`src/rtl/decode_stage_if.sv`:
```
// rtl/decode_stage_if.sv - fetch/execute handshake and control bundle bus for decode_stage
interface decode_stage_if #(
    parameter int XLEN = 32,
    parameter int PC_W = 32
);
    logic            in_valid;
    logic            in_ready;
    logic [31:0]     in_inst;
    logic [PC_W-1:0] in_pc;
    logic            flush;
    logic            out_valid;
    logic            out_ready;
    logic [PC_W-1:0] out_pc;
    logic [4:0]      out_rs1;
    logic [4:0]      out_rs2;
    logic [4:0]      out_rd;
    logic [XLEN-1:0] out_imm;
    logic [3:0]      out_alu_mode;
    logic [3:0]      out_mem_mode;
    logic            out_a_sel;
    logic            out_b_sel;
    logic [1:0]      out_wb_sel;
    logic            out_reg_we;
    logic            out_branch;
    logic            out_jump;
    logic            out_illegal;
    logic            br_eq;
    logic            br_lt;
    logic            br_ltu;
    logic            br_taken;

    modport master (
        output in_valid, in_inst, in_pc, flush, out_ready, br_eq, br_lt, br_ltu,
        input  in_ready, out_valid, out_pc, out_rs1, out_rs2, out_rd, out_imm,
               out_alu_mode, out_mem_mode, out_a_sel, out_b_sel, out_wb_sel,
               out_reg_we, out_branch, out_jump, out_illegal, br_taken
    );

    modport slave (
        input  in_valid, in_inst, in_pc, flush, out_ready, br_eq, br_lt, br_ltu,
        output in_ready, out_valid, out_pc, out_rs1, out_rs2, out_rd, out_imm,
               out_alu_mode, out_mem_mode, out_a_sel, out_b_sel, out_wb_sel,
               out_reg_we, out_branch, out_jump, out_illegal, br_taken
    );
endinterface

```
`src/rtl/decode_stage.sv`:
```
// rtl/decode_stage.sv - registered RV32I decode stage with load-use bubble, flush and branch resolve
// Optional DECODE_PERF_CNT_EN adds perf_issued/perf_stall counters.
module decode_stage #(
    parameter int XLEN = 32,
    parameter int PC_W = 32
) (
    input  logic          clk,
    input  logic          rst,
    decode_stage_if.slave bus
`ifdef DECODE_PERF_CNT_EN
    ,
    output logic [31:0]   perf_issued,
    output logic [31:0]   perf_stall
`endif
);
    localparam logic [6:0] OP_LUI    = 7'b0110111;
    localparam logic [6:0] OP_AUIPC  = 7'b0010111;
    localparam logic [6:0] OP_JAL    = 7'b1101111;
    localparam logic [6:0] OP_JALR   = 7'b1100111;
    localparam logic [6:0] OP_BRANCH = 7'b1100011;
    localparam logic [6:0] OP_LOAD   = 7'b0000011;
    localparam logic [6:0] OP_STORE  = 7'b0100011;
    localparam logic [6:0] OP_IMM    = 7'b0010011;
    localparam logic [6:0] OP_REG    = 7'b0110011;
    localparam logic [6:0] OP_FENCE  = 7'b0001111;
    localparam logic [6:0] OP_SYSTEM = 7'b1110011;

    logic [31:0] inst;
    logic [2:0]  f3;
    assign inst = bus.in_inst;
    assign f3   = inst[14:12];

    logic [XLEN-1:0] imm_i, imm_s, imm_b, imm_u, imm_j;
    assign imm_i = XLEN'($signed(inst[31:20]));
    assign imm_s = XLEN'($signed({inst[31:25], inst[11:7]}));
    assign imm_b = XLEN'($signed({inst[31], inst[7], inst[30:25], inst[11:8], 1'b0}));
    assign imm_u = XLEN'($signed({inst[31:12], 12'h000}));
    assign imm_j = XLEN'($signed({inst[31], inst[19:12], inst[20], inst[30:21], 1'b0}));

    logic [4:0]      d_rs1, d_rs2, d_rd;
    logic [XLEN-1:0] d_imm;
    logic [3:0]      d_alu, d_mem;
    logic            d_a_sel, d_b_sel, d_we, d_branch, d_jump, d_illegal;
    logic [1:0]      d_wb;

    // Illegal encodings fall through with every field at its inert default.
    always_comb begin
        d_rs1 = '0; d_rs2 = '0; d_rd = '0; d_imm = '0;
        d_alu = 4'b0000; d_mem = 4'b1111; d_a_sel = 1'b0; d_b_sel = 1'b0;
        d_wb = 2'b00; d_we = 1'b0; d_branch = 1'b0; d_jump = 1'b0; d_illegal = 1'b0;
        case (inst[6:0])
            OP_LUI: begin
                d_rd = inst[11:7]; d_imm = imm_u; d_b_sel = 1'b1; d_we = 1'b1;
            end
            OP_AUIPC: begin
                d_rd = inst[11:7]; d_imm = imm_u; d_a_sel = 1'b1; d_b_sel = 1'b1; d_we = 1'b1;
            end
            OP_JAL: begin
                d_rd = inst[11:7]; d_imm = imm_j; d_a_sel = 1'b1; d_b_sel = 1'b1;
                d_wb = 2'b10; d_we = 1'b1; d_jump = 1'b1;
            end
            OP_JALR: begin
                if (f3 == 3'b000) begin
                    d_rd = inst[11:7]; d_rs1 = inst[19:15]; d_imm = imm_i; d_b_sel = 1'b1;
                    d_wb = 2'b10; d_we = 1'b1; d_jump = 1'b1;
                end else begin
                    d_illegal = 1'b1;
                end
            end
            OP_BRANCH: begin
                if (f3 == 3'b010 || f3 == 3'b011) begin
                    d_illegal = 1'b1;
                end else begin
                    d_rs1 = inst[19:15]; d_rs2 = inst[24:20]; d_imm = imm_b;
                    d_alu = {f3, inst[30]}; d_branch = 1'b1;
                end
            end
            OP_LOAD: begin
                if (f3 == 3'b011 || f3 == 3'b110 || f3 == 3'b111) begin
                    d_illegal = 1'b1;
                end else begin
                    d_rd = inst[11:7]; d_rs1 = inst[19:15]; d_imm = imm_i; d_b_sel = 1'b1;
                    d_wb = 2'b01; d_mem = {f3, 1'b0}; d_we = 1'b1;
                end
            end
            OP_STORE: begin
                if (f3[2] || f3 == 3'b011) begin
                    d_illegal = 1'b1;
                end else begin
                    d_rs1 = inst[19:15]; d_rs2 = inst[24:20]; d_imm = imm_s;
                    d_b_sel = 1'b1; d_mem = {f3, 1'b1};
                end
            end
            OP_IMM: begin
                d_rd = inst[11:7]; d_rs1 = inst[19:15]; d_imm = imm_i; d_b_sel = 1'b1;
                d_alu = {f3, inst[30]}; d_we = 1'b1;
            end
            OP_REG: begin
                d_rd = inst[11:7]; d_rs1 = inst[19:15]; d_rs2 = inst[24:20];
                d_alu = {f3, inst[30]}; d_we = 1'b1;
            end
            OP_FENCE, OP_SYSTEM: begin
            end
            default: d_illegal = 1'b1;
        endcase
        if (d_rd == 5'd0) d_we = 1'b0;
    end

    logic       ld_pend;
    logic [4:0] ld_rd;
    logic       held_load, hazard, fire_in, fire_out, cond;

    function automatic logic uses_reg(input logic [4:0] r, input logic [4:0] a, input logic [4:0] b);
        return (r != 5'd0) && (a == r || b == r);
    endfunction

    // Unused source fields decode to x0, so they can never match a nonzero load rd.
    assign held_load = bus.out_valid && (bus.out_wb_sel == 2'b01);
    assign hazard    = bus.in_valid &&
                       ((held_load && uses_reg(bus.out_rd, d_rs1, d_rs2)) ||
                        (ld_pend && uses_reg(ld_rd, d_rs1, d_rs2)));
    assign bus.in_ready = !rst && !bus.flush && !hazard && (!bus.out_valid || bus.out_ready);
    assign fire_in   = bus.in_valid && bus.in_ready;
    assign fire_out  = bus.out_valid && bus.out_ready;

    always_comb begin
        cond = 1'b0;
        case (bus.out_alu_mode[3:1])
            3'b000:  cond = bus.br_eq;
            3'b001:  cond = !bus.br_eq;
            3'b100:  cond = bus.br_lt;
            3'b101:  cond = !bus.br_lt;
            3'b110:  cond = bus.br_ltu;
            3'b111:  cond = !bus.br_ltu;
            default: cond = 1'b0;
        endcase
    end
    assign bus.br_taken = bus.out_valid && ((bus.out_branch && cond) || bus.out_jump);

    always_ff @(posedge clk) begin
        if (rst) begin
            bus.out_valid    <= 1'b0;
            bus.out_pc       <= '0;
            bus.out_rs1      <= '0;
            bus.out_rs2      <= '0;
            bus.out_rd       <= '0;
            bus.out_imm      <= '0;
            bus.out_alu_mode <= 4'b0000;
            bus.out_mem_mode <= 4'b1111;
            bus.out_a_sel    <= 1'b0;
            bus.out_b_sel    <= 1'b0;
            bus.out_wb_sel   <= 2'b00;
            bus.out_reg_we   <= 1'b0;
            bus.out_branch   <= 1'b0;
            bus.out_jump     <= 1'b0;
            bus.out_illegal  <= 1'b0;
            ld_pend          <= 1'b0;
            ld_rd            <= '0;
        end else begin
            ld_pend <= !bus.flush && fire_out && held_load;
            ld_rd   <= bus.out_rd;
            if (bus.flush) begin
                bus.out_valid <= 1'b0;
            end else if (fire_in) begin
                bus.out_valid    <= 1'b1;
                bus.out_pc       <= bus.in_pc;
                bus.out_rs1      <= d_rs1;
                bus.out_rs2      <= d_rs2;
                bus.out_rd       <= d_rd;
                bus.out_imm      <= d_imm;
                bus.out_alu_mode <= d_alu;
                bus.out_mem_mode <= d_mem;
                bus.out_a_sel    <= d_a_sel;
                bus.out_b_sel    <= d_b_sel;
                bus.out_wb_sel   <= d_wb;
                bus.out_reg_we   <= d_we;
                bus.out_branch   <= d_branch;
                bus.out_jump     <= d_jump;
                bus.out_illegal  <= d_illegal;
            end else if (fire_out) begin
                bus.out_valid <= 1'b0;
            end
        end
    end

`ifdef DECODE_PERF_CNT_EN
    always_ff @(posedge clk) begin
        if (rst) begin
            perf_issued <= '0;
            perf_stall  <= '0;
        end else begin
            if (fire_out) perf_issued <= perf_issued + 32'd1;
            if (bus.in_valid && !bus.in_ready && !bus.flush) perf_stall <= perf_stall + 32'd1;
        end
    end
`endif
endmodule

```
`src/flat_wrapper.sv`:
```
// flat-port wrapper written by rule: the top's interface ports become plain ports
module decode_stage_flat 
#(
    parameter int XLEN = 32,
    parameter int PC_W = 32
)
  (clk, rst, bus_in_valid, bus_in_inst, bus_in_pc, bus_flush, bus_out_ready, bus_br_eq, bus_br_lt, bus_br_ltu, bus_in_ready, bus_out_valid, bus_out_pc, bus_out_rs1, bus_out_rs2, bus_out_rd, bus_out_imm, bus_out_alu_mode, bus_out_mem_mode, bus_out_a_sel, bus_out_b_sel, bus_out_wb_sel, bus_out_reg_we, bus_out_branch, bus_out_jump, bus_out_illegal, bus_br_taken);
  decode_stage_if #(.XLEN(XLEN), .PC_W(PC_W)) bus_i ();
  input  logic clk;
  input  logic rst;
  input wire logic [$bits(bus_i.in_valid)-1:0] bus_in_valid;
  input wire logic [$bits(bus_i.in_inst)-1:0] bus_in_inst;
  input wire logic [$bits(bus_i.in_pc)-1:0] bus_in_pc;
  input wire logic [$bits(bus_i.flush)-1:0] bus_flush;
  input wire logic [$bits(bus_i.out_ready)-1:0] bus_out_ready;
  input wire logic [$bits(bus_i.br_eq)-1:0] bus_br_eq;
  input wire logic [$bits(bus_i.br_lt)-1:0] bus_br_lt;
  input wire logic [$bits(bus_i.br_ltu)-1:0] bus_br_ltu;
  output wire logic [$bits(bus_i.in_ready)-1:0] bus_in_ready;
  output wire logic [$bits(bus_i.out_valid)-1:0] bus_out_valid;
  output wire logic [$bits(bus_i.out_pc)-1:0] bus_out_pc;
  output wire logic [$bits(bus_i.out_rs1)-1:0] bus_out_rs1;
  output wire logic [$bits(bus_i.out_rs2)-1:0] bus_out_rs2;
  output wire logic [$bits(bus_i.out_rd)-1:0] bus_out_rd;
  output wire logic [$bits(bus_i.out_imm)-1:0] bus_out_imm;
  output wire logic [$bits(bus_i.out_alu_mode)-1:0] bus_out_alu_mode;
  output wire logic [$bits(bus_i.out_mem_mode)-1:0] bus_out_mem_mode;
  output wire logic [$bits(bus_i.out_a_sel)-1:0] bus_out_a_sel;
  output wire logic [$bits(bus_i.out_b_sel)-1:0] bus_out_b_sel;
  output wire logic [$bits(bus_i.out_wb_sel)-1:0] bus_out_wb_sel;
  output wire logic [$bits(bus_i.out_reg_we)-1:0] bus_out_reg_we;
  output wire logic [$bits(bus_i.out_branch)-1:0] bus_out_branch;
  output wire logic [$bits(bus_i.out_jump)-1:0] bus_out_jump;
  output wire logic [$bits(bus_i.out_illegal)-1:0] bus_out_illegal;
  output wire logic [$bits(bus_i.br_taken)-1:0] bus_br_taken;
  assign bus_i.in_valid = bus_in_valid;
  assign bus_i.in_inst = bus_in_inst;
  assign bus_i.in_pc = bus_in_pc;
  assign bus_i.flush = bus_flush;
  assign bus_i.out_ready = bus_out_ready;
  assign bus_i.br_eq = bus_br_eq;
  assign bus_i.br_lt = bus_br_lt;
  assign bus_i.br_ltu = bus_br_ltu;
  assign bus_in_ready = bus_i.in_ready;
  assign bus_out_valid = bus_i.out_valid;
  assign bus_out_pc = bus_i.out_pc;
  assign bus_out_rs1 = bus_i.out_rs1;
  assign bus_out_rs2 = bus_i.out_rs2;
  assign bus_out_rd = bus_i.out_rd;
  assign bus_out_imm = bus_i.out_imm;
  assign bus_out_alu_mode = bus_i.out_alu_mode;
  assign bus_out_mem_mode = bus_i.out_mem_mode;
  assign bus_out_a_sel = bus_i.out_a_sel;
  assign bus_out_b_sel = bus_i.out_b_sel;
  assign bus_out_wb_sel = bus_i.out_wb_sel;
  assign bus_out_reg_we = bus_i.out_reg_we;
  assign bus_out_branch = bus_i.out_branch;
  assign bus_out_jump = bus_i.out_jump;
  assign bus_out_illegal = bus_i.out_illegal;
  assign bus_br_taken = bus_i.br_taken;
  decode_stage #(.XLEN(XLEN), .PC_W(PC_W)) u_core (.clk(clk), .rst(rst), .bus(bus_i));
endmodule
```
`config.mk`:
```
export PLATFORM = asap7
export DESIGN_NAME = decode_stage_flat
export DESIGN_NICKNAME = d
export VERILOG_FILES = /design/src/rtl/decode_stage_if.sv /design/src/rtl/decode_stage.sv /design/src/flat_wrapper.sv
export SDC_FILE = /design/constraint.sdc
export NUM_CORES = 1
export LEC_CHECK = 0
export BUFFER_PORTS_ARGS = -buffer_cell BUFx2_ASAP7_75t_R
export CAP_MARGIN = 20
export CORE_ASPECT_RATIO = 2
export CORE_MARGIN = 1.2
export CORE_UTILIZATION = 59
export CORNER = BC
export DETAILED_ROUTE_END_ITERATION = 12
export PLACE_DENSITY_LB_ADDON = 0.08
export SKIP_CTS_REPAIR_TIMING = 1
export SLEW_MARGIN = 0
export SYNTH_ARGS = -nofsm -noshare
export SYNTH_HDL_FRONTEND = slang
export SYNTH_SLANG_ARGS = --single-unit
```
`constraint.sdc`:
```
# times in ps, capacitances in fF
create_clock -name clk -period 780 [get_ports clk]
set_clock_uncertainty 5 [all_clocks]
set_input_delay 156 -clock clk [delete_from_list [all_inputs] [get_ports clk]]
set_output_delay 156 -clock clk [all_outputs]
set_load 1 [all_outputs]
```
==> flow_results.xml, run 1 <==
<?xml version="1.0" encoding="UTF-8"?>
<metrics>
  <group name="outcome">
    <metric name="run_status" unit="">completed</metric>
  </group>
  <group name="detailed_routing">
    <metric name="dr_total_vias" unit="">6842</metric>
    <metric name="wire_per_inst" unit="um">2.31</metric>
    <metric name="route.detailed.vias_per_inst" unit="">7.40</metric>
    <metric name="total_routed_wirelength" unit="mm">2.14</metric>
    <metric name="drt_iter0_drc" unit="">204</metric>
    <metric name="post-route-drc-count" unit="">0</metric>
    <metric name="detailedRoute.firstPassIterationCount" unit="">4</metric>
    <metric name="antenna_left" unit="">0</metric>
  </group>
  <group name="logic_synthesis">
    <metric name="async_reset_ff_frac" unit="">0</metric>
    <metric name="synth_compound_area_frac" unit="">0.281</metric>
    <metric name="synth_most_common_cell" unit="">INVx1_ASAP7_75t_R</metric>
    <metric name="synthesis.area" unit="sq um">82.7</metric>
    <metric name="synth-seq-area-share" unit="">0.356</metric>
    <metric name="ys.warnings.count" unit="">1</metric>
    <metric name="synth_adder_area_share" unit="">0.00159</metric>
    <metric name="netlist_top_cells_count" unit="">INVx1_ASAP7_75t_R (116), DFFHQNx1_ASAP7_75t_R (101), AO21x1_ASAP7_75t_R (79), OA211x2_ASAP7_75t_R (51), BUFx2_ASAP7_75t_R (38)</metric>
    <metric name="largest_family_of_logic_cells_by_synthesized_area" unit="">compound AO/OA/AOI/OAI gates</metric>
    <metric name="cell_taking_the_most_area_after_synthesis" unit="">DFFHQNx1_ASAP7_75t_R</metric>
    <metric name="netlist-cell-type-count" unit="">41</metric>
    <metric name="postSynthRegisterBits" unit="">101</metric>
    <metric name="synth_area_leaders" unit="">DFFHQNx1_ASAP7_75t_R (36%), AO21x1_ASAP7_75t_R (8.4%), OA211x2_ASAP7_75t_R (7.2%)</metric>
    <metric name="synth_ff_type" unit="">DFFHQNx1_ASAP7_75t_R</metric>
    <metric name="synth.avg_cell_area" unit="sq um">0.124</metric>
    <metric name="post_synthesis_share_of_cell_area_spent_on_and_or_nand_and_nor_gates" unit="">0.212</metric>
    <metric name="post-synth-top-area-fraction" unit="">0.356</metric>
    <metric name="synth_xor_area_frac" unit="">0.0252</metric>
    <metric name="synthesis.nets" unit="">741</metric>
    <metric name="synthesis.instances" unit="">669</metric>
  </group>
  <group name="placed_design">
    <metric name="place_inst" unit="">907</metric>
    <metric name="pre_cts_slack" unit="ps">151</metric>
    <metric name="dpl.hpwl" unit="mm">1.60</metric>
    <metric name="io_buffers" unit="">169</metric>
    <metric name="placer_congestion" unit="">0.591</metric>
  </group>
  <group name="clock_tree">
    <metric name="clkLatencyLatePin" unit="ps">51</metric>
    <metric name="cts_tree" unit="">done</metric>
    <metric name="total_clock_buffers_created_by_cts" unit="">9</metric>
    <metric name="clockBufferDepth" unit="">2</metric>
    <metric name="clock-sinks" unit="">101</metric>
    <metric name="clock-root-buffer" unit="">BUFx4_ASAP7_75t_R</metric>
    <metric name="cts-htree-levels" unit="">3</metric>
    <metric name="cts.clk_slew.worst_paths" unit="ps">24</metric>
  </group>
  <group name="timing">
    <metric name="finalHoldViolCount" unit="">0</metric>
    <metric name="rsz_0062_raised_after_global_routing" unit="">false</metric>
    <metric name="finalSetupTns" unit="ps">0</metric>
    <metric name="min_period_over_period" unit="">0.815</metric>
    <metric name="tightestPinTransition" unit="ps">165</metric>
    <metric name="period_needed" unit="ps">635</metric>
    <metric name="slew_headroom" unit="">0.484</metric>
    <metric name="setup_viol" unit="">0</metric>
    <metric name="holdWs" unit="ps">36.0</metric>
    <metric name="timing.final.ws_setup" unit="ps">145</metric>
    <metric name="timing_max_transition_violations_final" unit="">0</metric>
    <metric name="max_freq" unit="MHz">1570</metric>
  </group>
  <group name="min_path">
    <metric name="start_point_of_the_worst_hold_path" unit="">u_core.bus.out_imm[26]</metric>
    <metric name="worst_hold_path_type" unit="">reg2reg</metric>
  </group>
  <group name="global_routing">
    <metric name="grt_start_max_net_pins" unit="">95</metric>
    <metric name="grt_first_pass_wirelength" unit="mm">3.25</metric>
    <metric name="grt_usage" unit="">0.123</metric>
    <metric name="via_count_of_the_first_global_routing_pass" unit="">6490</metric>
    <metric name="grt-ovfl-total" unit="">0</metric>
  </group>
  <group name="run">
    <metric name="maxCapViolations" unit="">0</metric>
  </group>
  <group name="cells_and_area">
    <metric name="post_layout_nonfiller_instances" unit="">924</metric>
    <metric name="fillerInstances" unit="">774</metric>
    <metric name="finish.net_count" unit="">869</metric>
    <metric name="areaGrowthSynthToFinish" unit="%">16.6</metric>
    <metric name="multiInputGateArea" unit="sq um">43.0</metric>
    <metric name="layout_cell_share_with_drive_strength_beyond_1" unit="">0.377</metric>
    <metric name="antenna_cells" unit="">0</metric>
    <metric name="regArea" unit="sq um">29.5</metric>
  </group>
  <group name="floorplanning">
    <metric name="floorplan.initialDensity" unit="">0.604</metric>
    <metric name="die-width" unit="um">10.8</metric>
    <metric name="fp.coreArea" unit="sq um">137</metric>
    <metric name="die_h" unit="um">19.1</metric>
    <metric name="io_pins" unit="">170</metric>
    <metric name="cell_row_count" unit="">61</metric>
    <metric name="die_area" unit="sq um">206</metric>
  </group>
  <group name="critical_path">
    <metric name="timing.rr.start" unit="">u_core.bus.out_rd[2]</metric>
    <metric name="path_cells" unit="">BUFx2 -&gt; NOR2x1 -&gt; AND2x2 -&gt; AND3x2 -&gt; OA21x2 -&gt; XNOR2x2 -&gt; OR5x1 -&gt; AND4x2 -&gt; OR2x2 -&gt; AND3x1 -&gt; BUFx2</metric>
    <metric name="crit_top_cell" unit="">BUFx2_ASAP7_75t_R</metric>
    <metric name="path_class" unit="">in2out</metric>
    <metric name="timing.critical_path.from" unit="">bus_in_inst[2]</metric>
    <metric name="worst_ep_arrival_time" unit="ps">474</metric>
    <metric name="cp_startpoint_kind" unit="">input pin</metric>
    <metric name="critical-path-max-stage-delay" unit="ps">63</metric>
    <metric name="critPathRequiredTime" unit="ps">619</metric>
    <metric name="crit_path_max_fanout" unit="">32</metric>
    <metric name="critical_path.n_buffers_inverters" unit="">2</metric>
    <metric name="setup.worst_path.end_class" unit="">output pin</metric>
    <metric name="critical-path-top-delay-family" unit="">simple AND/OR/NAND/NOR gates</metric>
    <metric name="cp_slowest_cell" unit="">AND4x2_ASAP7_75t_R</metric>
  </group>
  <group name="pwr">
    <metric name="leakagePower" unit="nW">61.4</metric>
    <metric name="design_power_total" unit="uW">387</metric>
    <metric name="power.ir.vdd_worst" unit="V">0.00132</metric>
    <metric name="cell_area_power_density" unit="mW/mm^2">4010</metric>
  </group>
</metrics>
sequential cells by signal (all words and copies together) (netlist names), 2 cells and up:
signal / flops
u_core.bus.out_rs1: 5
u_core.bus.out_mem_mode: 4
u_core.bus.out_rd: 5
u_core.bus.out_wb_sel: 2
u_core.bus.out_imm: 32
u_core.ld_rd: 5
u_core.bus.out_rs2: 5
u_core.bus.out_pc: 32
u_core.bus.out_alu_mode: 4
final timing paths:
check / endpoint / slack [ps] / depth (start not counted)
worst max-delay path: bus_in_ready / 145 / 11
worst min-delay path: u_core.bus.out_imm[26] / 36 / 1
worst max register to register: u_core.bus.out_wb_sel[1] / 328 / 10
worst min register to register: u_core.bus.out_imm[26] / 36 / 1
layer usage:
layer,global-route usage,wire length [um],vias to the layer above
M1,-,-,2599
M2,0.230,640,3597
M3,0.279,1160,520
M4,0.0376,215,126
M5,0.0469,122,0
M6,0,0,0
M7,0,0,-
stage by stage:
stage | cell area [sq um] | util
finish | 96.4 | 0.704
global route | 96.4 | 0.704
CTS | 96.1 | 0.702
detailed placement | 93.9 | 0.685
global placement | 93.9 | 0.685
floorplan | 82.7 | -
layout make-up:
cell class	count	area share
Inverter	116	0.0526
Clock buffer	11	0.0127
Sequential cell	101	0.305
Multi-Input combinational cell	394	0.446
Timing Repair Buffer	175	0.136
Clock inverter	5	0.0104
Tap cell	122	0.0369
kinds of logic after synthesis:
kind of cell               Yosys count
xor gates and xnor gates            13
buffers and inverters              174
AOI/OAI and AO/OA                  199
and+or+nand+nor                    181
adders and majority gates            1
DFF                                101
cells in the final DEF, fill, tap and decap left out, types with 13 or more instances in the layout:
cell type and instances:
AND3x1_ASAP7_75t_R 16, OA211x2_ASAP7_75t_R 51, AND2x2_ASAP7_75t_R 13, NOR2x1_ASAP7_75t_R 32
DFFHQNx1_ASAP7_75t_R 101, INVx1_ASAP7_75t_R 116, AO21x1_ASAP7_75t_R 79, NAND2x1_ASAP7_75t_R 29
AOI211x1_ASAP7_75t_R 28, BUFx2_ASAP7_75t_R 170, AND4x1_ASAP7_75t_R 37, AND5x1_ASAP7_75t_R 20
report_power, final:
part	leakage (nW)	total [mW]	switching, mW	internal, mW
Clock	1.45	0.120	0.0754	0.0447
Sequential	16.4	0.205	0.00293	0.202
Combinational	43.5	0.0619	0.0330	0.0288
(Power assumes the default switching activity.)
==> run 2, diff against run 1 <==
CORE_UTILIZATION = 49   (was 59)
clock period = 550 ps   (was 780 ps; I/O delays follow)
==> flow_results.xml, run 2 (synthesis results as in run 1) <==
<?xml version="1.0" encoding="UTF-8"?>
<metrics>
  <group name="global_routing">
    <metric name="via_count_of_the_first_global_routing_pass" unit="">6433</metric>
    <metric name="grt_usage" unit="">0.110</metric>
    <metric name="grt_first_pass_wirelength" unit="mm">3.40</metric>
    <metric name="grt_start_max_net_pins" unit="">95</metric>
    <metric name="grt-ovfl-total" unit="">0</metric>
  </group>
  <group name="pwr">
    <metric name="cell_area_power_density" unit="mW/mm^2">5790</metric>
    <metric name="seq_power_share" unit="">0.519</metric>
    <metric name="cellInternalPower" unit="uW">416</metric>
    <metric name="clock_network_fraction_of_total_power" unit="">0.324</metric>
    <metric name="power.ir.vdd_worst" unit="V">0.00209</metric>
    <metric name="net-switching-power" unit="uW">144</metric>
    <metric name="leakagePower" unit="nW">62.2</metric>
    <metric name="power_switching_share" unit="">0.257</metric>
    <metric name="combinationalPowerShare" unit="">0.158</metric>
  </group>
  <group name="clock_tree">
    <metric name="clkLatencyLatePin" unit="ps">51</metric>
    <metric name="clock-sinks" unit="">101</metric>
    <metric name="cts-htree-levels" unit="">3</metric>
    <metric name="clock-root-buffer" unit="">BUFx4_ASAP7_75t_R</metric>
    <metric name="clockBufferDepth" unit="">2</metric>
    <metric name="total_clock_buffers_created_by_cts" unit="">9</metric>
    <metric name="cts_tree" unit="">done</metric>
    <metric name="cts.clk_slew.worst_paths" unit="ps">21</metric>
  </group>
  <group name="detailed_routing">
    <metric name="wire_per_inst" unit="um">2.38</metric>
    <metric name="dr_total_vias" unit="">6780</metric>
    <metric name="antenna_left" unit="">0</metric>
    <metric name="m4RoutedLength" unit="um">175</metric>
    <metric name="wl_m2" unit="um">737</metric>
    <metric name="total_routed_wirelength" unit="mm">2.23</metric>
    <metric name="drt_iter0_drc" unit="">190</metric>
    <metric name="route.detailed.vias_per_inst" unit="">7.23</metric>
    <metric name="m3RoutedLength" unit="mm">1.19</metric>
    <metric name="detailedRoute.firstPassIterationCount" unit="">4</metric>
    <metric name="post-route-drc-count" unit="">0</metric>
  </group>
  <group name="timing">
    <metric name="holdWs" unit="ps">35.7</metric>
    <metric name="min_period_over_period" unit="">0.910</metric>
    <metric name="finalHoldViolCount" unit="">0</metric>
    <metric name="rsz_0062_raised_after_global_routing" unit="">false</metric>
    <metric name="setup_viol" unit="">0</metric>
    <metric name="period_needed" unit="ps">501</metric>
    <metric name="timing_max_transition_violations_final" unit="">0</metric>
    <metric name="max_freq" unit="MHz">2000</metric>
    <metric name="finalSetupTns" unit="ps">0</metric>
    <metric name="tightestPinTransition" unit="ps">190</metric>
    <metric name="slew_headroom" unit="">0.406</metric>
  </group>
  <group name="cells_and_area">
    <metric name="layout_common_cells" unit="">BUFx2_ASAP7_75t_R (172), INVx1_ASAP7_75t_R (116), DFFHQNx1_ASAP7_75t_R (101)</metric>
    <metric name="reg.largest.list" unit="">u_core.bus.out_imm x32, u_core.bus.out_pc x32</metric>
    <metric name="final_cell_area" unit="sq um">96.9</metric>
    <metric name="finish.net_count" unit="">871</metric>
    <metric name="areaGrowthSynthToFinish" unit="%">17.2</metric>
    <metric name="antenna_cells" unit="">0</metric>
    <metric name="layout_cell_share_with_drive_strength_beyond_1" unit="">0.378</metric>
    <metric name="layout_commonest_cell" unit="">BUFx2_ASAP7_75t_R</metric>
  </group>
  <group name="placed_design">
    <metric name="placer_congestion" unit="">0.551</metric>
    <metric name="io_buffers" unit="">169</metric>
    <metric name="dpl.hpwl" unit="mm">1.66</metric>
    <metric name="placedInstanceArea" unit="sq um">94.6</metric>
  </group>
  <group name="floorplanning">
    <metric name="floorplan.initialDensity" unit="">0.501</metric>
    <metric name="io_pins" unit="">170</metric>
    <metric name="die_h" unit="um">20.8</metric>
    <metric name="fp.coreArea" unit="sq um">165</metric>
    <metric name="die_area" unit="sq um">241</metric>
    <metric name="die-width" unit="um">11.6</metric>
    <metric name="cell_row_count" unit="">67</metric>
  </group>
  <group name="min_path">
    <metric name="worst_hold_path_type" unit="">reg2reg</metric>
    <metric name="start_point_of_the_worst_hold_path" unit="">u_core.bus.out_imm[3]</metric>
  </group>
  <group name="critical_path">
    <metric name="cp_startpoint_kind" unit="">input pin</metric>
    <metric name="setup.worst_path.end_class" unit="">output pin</metric>
    <metric name="crit_path_max_fanout" unit="">17</metric>
    <metric name="timing.critical_path.from" unit="">bus_in_inst[2]</metric>
    <metric name="worst_ep_arrival_time" unit="ps">386</metric>
    <metric name="path_class" unit="">in2out</metric>
    <metric name="timing.rr.start" unit="">u_core.bus.out_rd[2]</metric>
    <metric name="critPathRequiredTime" unit="ps">435</metric>
  </group>
  <group name="run">
    <metric name="maxCapViolations" unit="">0</metric>
  </group>
  <group name="outcome">
    <metric name="run_status" unit="">completed</metric>
  </group>
</metrics>
-- run 2: layout make-up --
class	instances	area (sq um)
Clock buffer	15	1.92
Clock inverter	1	0.102
Sequential cell	101	29.5
Multi-Input combinational cell	394	43.0
Timing Repair Buffer	177	13.4
Fill cell	948	68.2
Tap cell	134	3.91
Inverter	116	5.07
-- run 2: metrics by stage --
step / total power [mW] / utilization / std cells / setup slack [ps]
after floorplan: 0.362 / - / 669 / 73.9
after CTS: 0.563 / 0.585 / 937 / 54.4
final: 0.561 / 0.587 / 938 / 49.3
after global routing: 0.575 / 0.587 / 938 / 43.7
after detailed placement: 0.390 / 0.573 / 921 / 54.6
after global placement: 0.389 / 0.573 / 921 / 57.5
-- run 2: power by group through the flow --
| stage | Sequential (mW) | Combinational, mW | Clock [mW] |
|---|---|---|---|
| final | 0.291 | 0.0884 | 0.182 |
| after CTS | 0.291 | 0.0882 | 0.184 |
| after global placement | 0.302 | 0.0872 | 0 |
| after floorplan | 0.302 | 0.0605 | 0 |
| after detailed placement | 0.302 | 0.0879 | 0 |
| after global routing | 0.291 | 0.0925 | 0.192 |
-- run 2: routing by layer --
metal,global-route usage,part of all wire
M4,0.0266,0.078
M6,0,0
M7,0,0
M3,0.249,0.53
M2,0.211,0.33
M5,0.0438,0.057
-- run 2: critical path, stage by stage --
cell	delay, ps
BUFx2_ASAP7_75t_R	18
NOR2x1_ASAP7_75t_R	20
AND2x2_ASAP7_75t_R	34
AND3x2_ASAP7_75t_R	50
OA21x2_ASAP7_75t_R	28
XNOR2x2_ASAP7_75t_R	24
OR5x1_ASAP7_75t_R	29
AND4x2_ASAP7_75t_R	20
OR2x2_ASAP7_75t_R	18
AND3x1_ASAP7_75t_R	12
BUFx2_ASAP7_75t_R	14
-- run 2: worst paths after layout --
path | endpoint | slack, ps | cells after the start
worst min register to register | u_core.bus.out_imm[3] | 36 | 1
worst min-delay path | u_core.bus.out_imm[3] | 36 | 1
worst max-delay path | bus_in_ready | 49 | 11
worst max register to register | u_core.bus.out_imm[11] | 195 | 10
==> run 3, diff against run 2 <==
CORE_UTILIZATION = 45   (was 49)
SETUP_SLACK_MARGIN = 50.0   (was not set)
==> flow_results.xml, run 3 (synthesis results as in run 1) <==
<?xml version="1.0" encoding="UTF-8"?>
<metrics>
  <group name="outcome">
    <metric name="run_status" unit="">completed</metric>
  </group>
  <group name="timing">
    <metric name="period_needed" unit="ps">489</metric>
    <metric name="finalSetupTns" unit="ps">0</metric>
    <metric name="max_freq" unit="MHz">2050</metric>
    <metric name="timing_max_transition_violations_final" unit="">0</metric>
    <metric name="setup_viol" unit="">0</metric>
    <metric name="min_period_over_period" unit="">0.889</metric>
    <metric name="holdWs" unit="ps">35.8</metric>
    <metric name="tightestPinTransition" unit="ps">123</metric>
    <metric name="slew_headroom" unit="">0.614</metric>
    <metric name="finalHoldViolCount" unit="">0</metric>
    <metric name="rsz_0062_raised_after_global_routing" unit="">false</metric>
  </group>
  <group name="min_path">
    <metric name="worst_hold_path_type" unit="">reg2reg</metric>
    <metric name="start_point_of_the_worst_hold_path" unit="">u_core.bus.out_imm[16]</metric>
  </group>
  <group name="detailed_routing">
    <metric name="dr_total_vias" unit="">6678</metric>
    <metric name="post-route-drc-count" unit="">0</metric>
    <metric name="total_routed_wirelength" unit="mm">2.26</metric>
    <metric name="wire_per_inst" unit="um">2.39</metric>
    <metric name="wl_m2" unit="um">768</metric>
    <metric name="antenna_left" unit="">0</metric>
    <metric name="m3RoutedLength" unit="mm">1.19</metric>
    <metric name="route.detailed.vias_per_inst" unit="">7.07</metric>
    <metric name="drt_iter0_drc" unit="">121</metric>
    <metric name="m4RoutedLength" unit="um">197</metric>
    <metric name="detailedRoute.firstPassIterationCount" unit="">4</metric>
  </group>
  <group name="clock_tree">
    <metric name="cts-htree-levels" unit="">3</metric>
    <metric name="clock-root-buffer" unit="">BUFx4_ASAP7_75t_R</metric>
    <metric name="clkLatencyLatePin" unit="ps">51</metric>
    <metric name="clock-sinks" unit="">101</metric>
    <metric name="clockBufferDepth" unit="">2</metric>
    <metric name="cts_tree" unit="">done</metric>
    <metric name="total_clock_buffers_created_by_cts" unit="">9</metric>
    <metric name="cts.clk_slew.worst_paths" unit="ps">23</metric>
  </group>
  <group name="cells_and_area">
    <metric name="layout_commonest_cell" unit="">BUFx2_ASAP7_75t_R</metric>
    <metric name="areaGrowthSynthToFinish" unit="%">17.6</metric>
    <metric name="reg.largest.list" unit="">u_core.bus.out_imm x32, u_core.bus.out_pc x32</metric>
    <metric name="finish.net_count" unit="">871</metric>
    <metric name="layout_common_cells" unit="">BUFx2_ASAP7_75t_R (170), INVx1_ASAP7_75t_R (116), DFFHQNx1_ASAP7_75t_R (101)</metric>
    <metric name="final_cell_area" unit="sq um">97.3</metric>
    <metric name="layout_cell_share_with_drive_strength_beyond_1" unit="">0.378</metric>
    <metric name="fillerInstances" unit="">990</metric>
    <metric name="antenna_cells" unit="">0</metric>
  </group>
  <group name="pwr">
    <metric name="combinationalPowerShare" unit="">0.155</metric>
    <metric name="seq_power_share" unit="">0.511</metric>
    <metric name="power.ir.vdd_worst" unit="V">0.00210</metric>
    <metric name="power_switching_share" unit="">0.265</metric>
    <metric name="clock_network_fraction_of_total_power" unit="">0.333</metric>
    <metric name="cellInternalPower" unit="uW">418</metric>
    <metric name="leakagePower" unit="nW">62.4</metric>
    <metric name="cell_area_power_density" unit="mW/mm^2">5850</metric>
    <metric name="net-switching-power" unit="uW">151</metric>
  </group>
  <group name="critical_path">
    <metric name="worst_ep_arrival_time" unit="ps">374</metric>
    <metric name="cp_startpoint_kind" unit="">input pin</metric>
    <metric name="path_class" unit="">in2out</metric>
    <metric name="timing.critical_path.from" unit="">bus_in_inst[2]</metric>
    <metric name="setup.worst_path.end_class" unit="">output pin</metric>
    <metric name="timing.rr.start" unit="">u_core.bus.out_rd[2]</metric>
    <metric name="crit_path_max_fanout" unit="">13</metric>
    <metric name="critPathRequiredTime" unit="ps">435</metric>
  </group>
  <group name="placed_design">
    <metric name="dpl.hpwl" unit="mm">1.69</metric>
    <metric name="placedInstanceArea" unit="sq um">95.1</metric>
    <metric name="placer_congestion" unit="">0.558</metric>
    <metric name="io_buffers" unit="">169</metric>
  </group>
  <group name="floorplanning">
    <metric name="die-width" unit="um">12.0</metric>
    <metric name="io_pins" unit="">170</metric>
    <metric name="die_area" unit="sq um">259</metric>
    <metric name="cell_row_count" unit="">70</metric>
    <metric name="fp.coreArea" unit="sq um">180</metric>
    <metric name="die_h" unit="um">21.6</metric>
    <metric name="floorplan.initialDensity" unit="">0.460</metric>
  </group>
  <group name="global_routing">
    <metric name="grt-ovfl-total" unit="">0</metric>
    <metric name="grt_usage" unit="">0.103</metric>
    <metric name="via_count_of_the_first_global_routing_pass" unit="">6345</metric>
    <metric name="grt_first_pass_wirelength" unit="mm">3.40</metric>
    <metric name="grt_start_max_net_pins" unit="">95</metric>
  </group>
  <group name="run">
    <metric name="maxCapViolations" unit="">0</metric>
  </group>
</metrics>
==> run 3: path summary, 6_finish.rpt <==
path | end | slack [ps] | cells after the start
worst max-delay path | bus_in_ready | 61 | 11
worst min-delay path | u_core.bus.out_imm[16] | 36 | 1
worst max register to register | u_core.bus.out_pc[30] | 204 | 10
worst min register to register | u_core.bus.out_imm[16] | 36 | 1
==> run 3: stage by stage <==
step                      power (mW)  utilization  setup WS [ps]  cells
after floorplan                0.362            -           73.9    669
after global placement         0.389        0.527           56.9    927
after detailed placement       0.390        0.529           53.4    928
after CTS                      0.571        0.541           52.8    944
after global routing           0.583        0.542           55.6    944
final                          0.569        0.542           61.3    944
==> run 3: power by group through the flow <==
| stage | clock network, mW | registers (mW) | logic (mW) |
|---|---|---|---|
| finish | 0.190 | 0.291 | 0.0883 |
| global placement | 0 | 0.302 | 0.0874 |
| global route | 0.199 | 0.291 | 0.0923 |
| floorplan | 0 | 0.302 | 0.0605 |
| detailed placement | 0 | 0.302 | 0.0883 |
| CTS | 0.191 | 0.291 | 0.0887 |
==> run 3: layout make-up <==
class | instances | area, sq um | area share
Clock inverter | 2 | 0.233 | 0.00240
Sequential cell | 101 | 29.5 | 0.303
Clock buffer | 14 | 1.90 | 0.0195
Multi-Input combinational cell | 394 | 43.1 | 0.443
Timing Repair Buffer | 177 | 13.4 | 0.138
Tap cell | 140 | 4.08 | 0.0420
Inverter | 116 | 5.07 | 0.0522
==> run 3: worst max-delay path, cell delays in order <==
cell	delay, ps
BUFx2_ASAP7_75t_R	18
NOR2x1_ASAP7_75t_R	21
AND2x2_ASAP7_75t_R	33
AO221x1_ASAP7_75t_R	40
OR3x1_ASAP7_75t_R	24
AO33x2_ASAP7_75t_R	28
OR5x1_ASAP7_75t_R	33
AND4x2_ASAP7_75t_R	18
OR2x2_ASAP7_75t_R	18
AND3x1_ASAP7_75t_R	12
BUFx2_ASAP7_75t_R	14
==> run 3: routing by layer <==
metal	part of all wire	track usage
M6	0.00044	0
M4	0.087	0.0257
M2	0.34	0.203
M3	0.53	0.230
M5	0.045	0.0349
M7	0	0
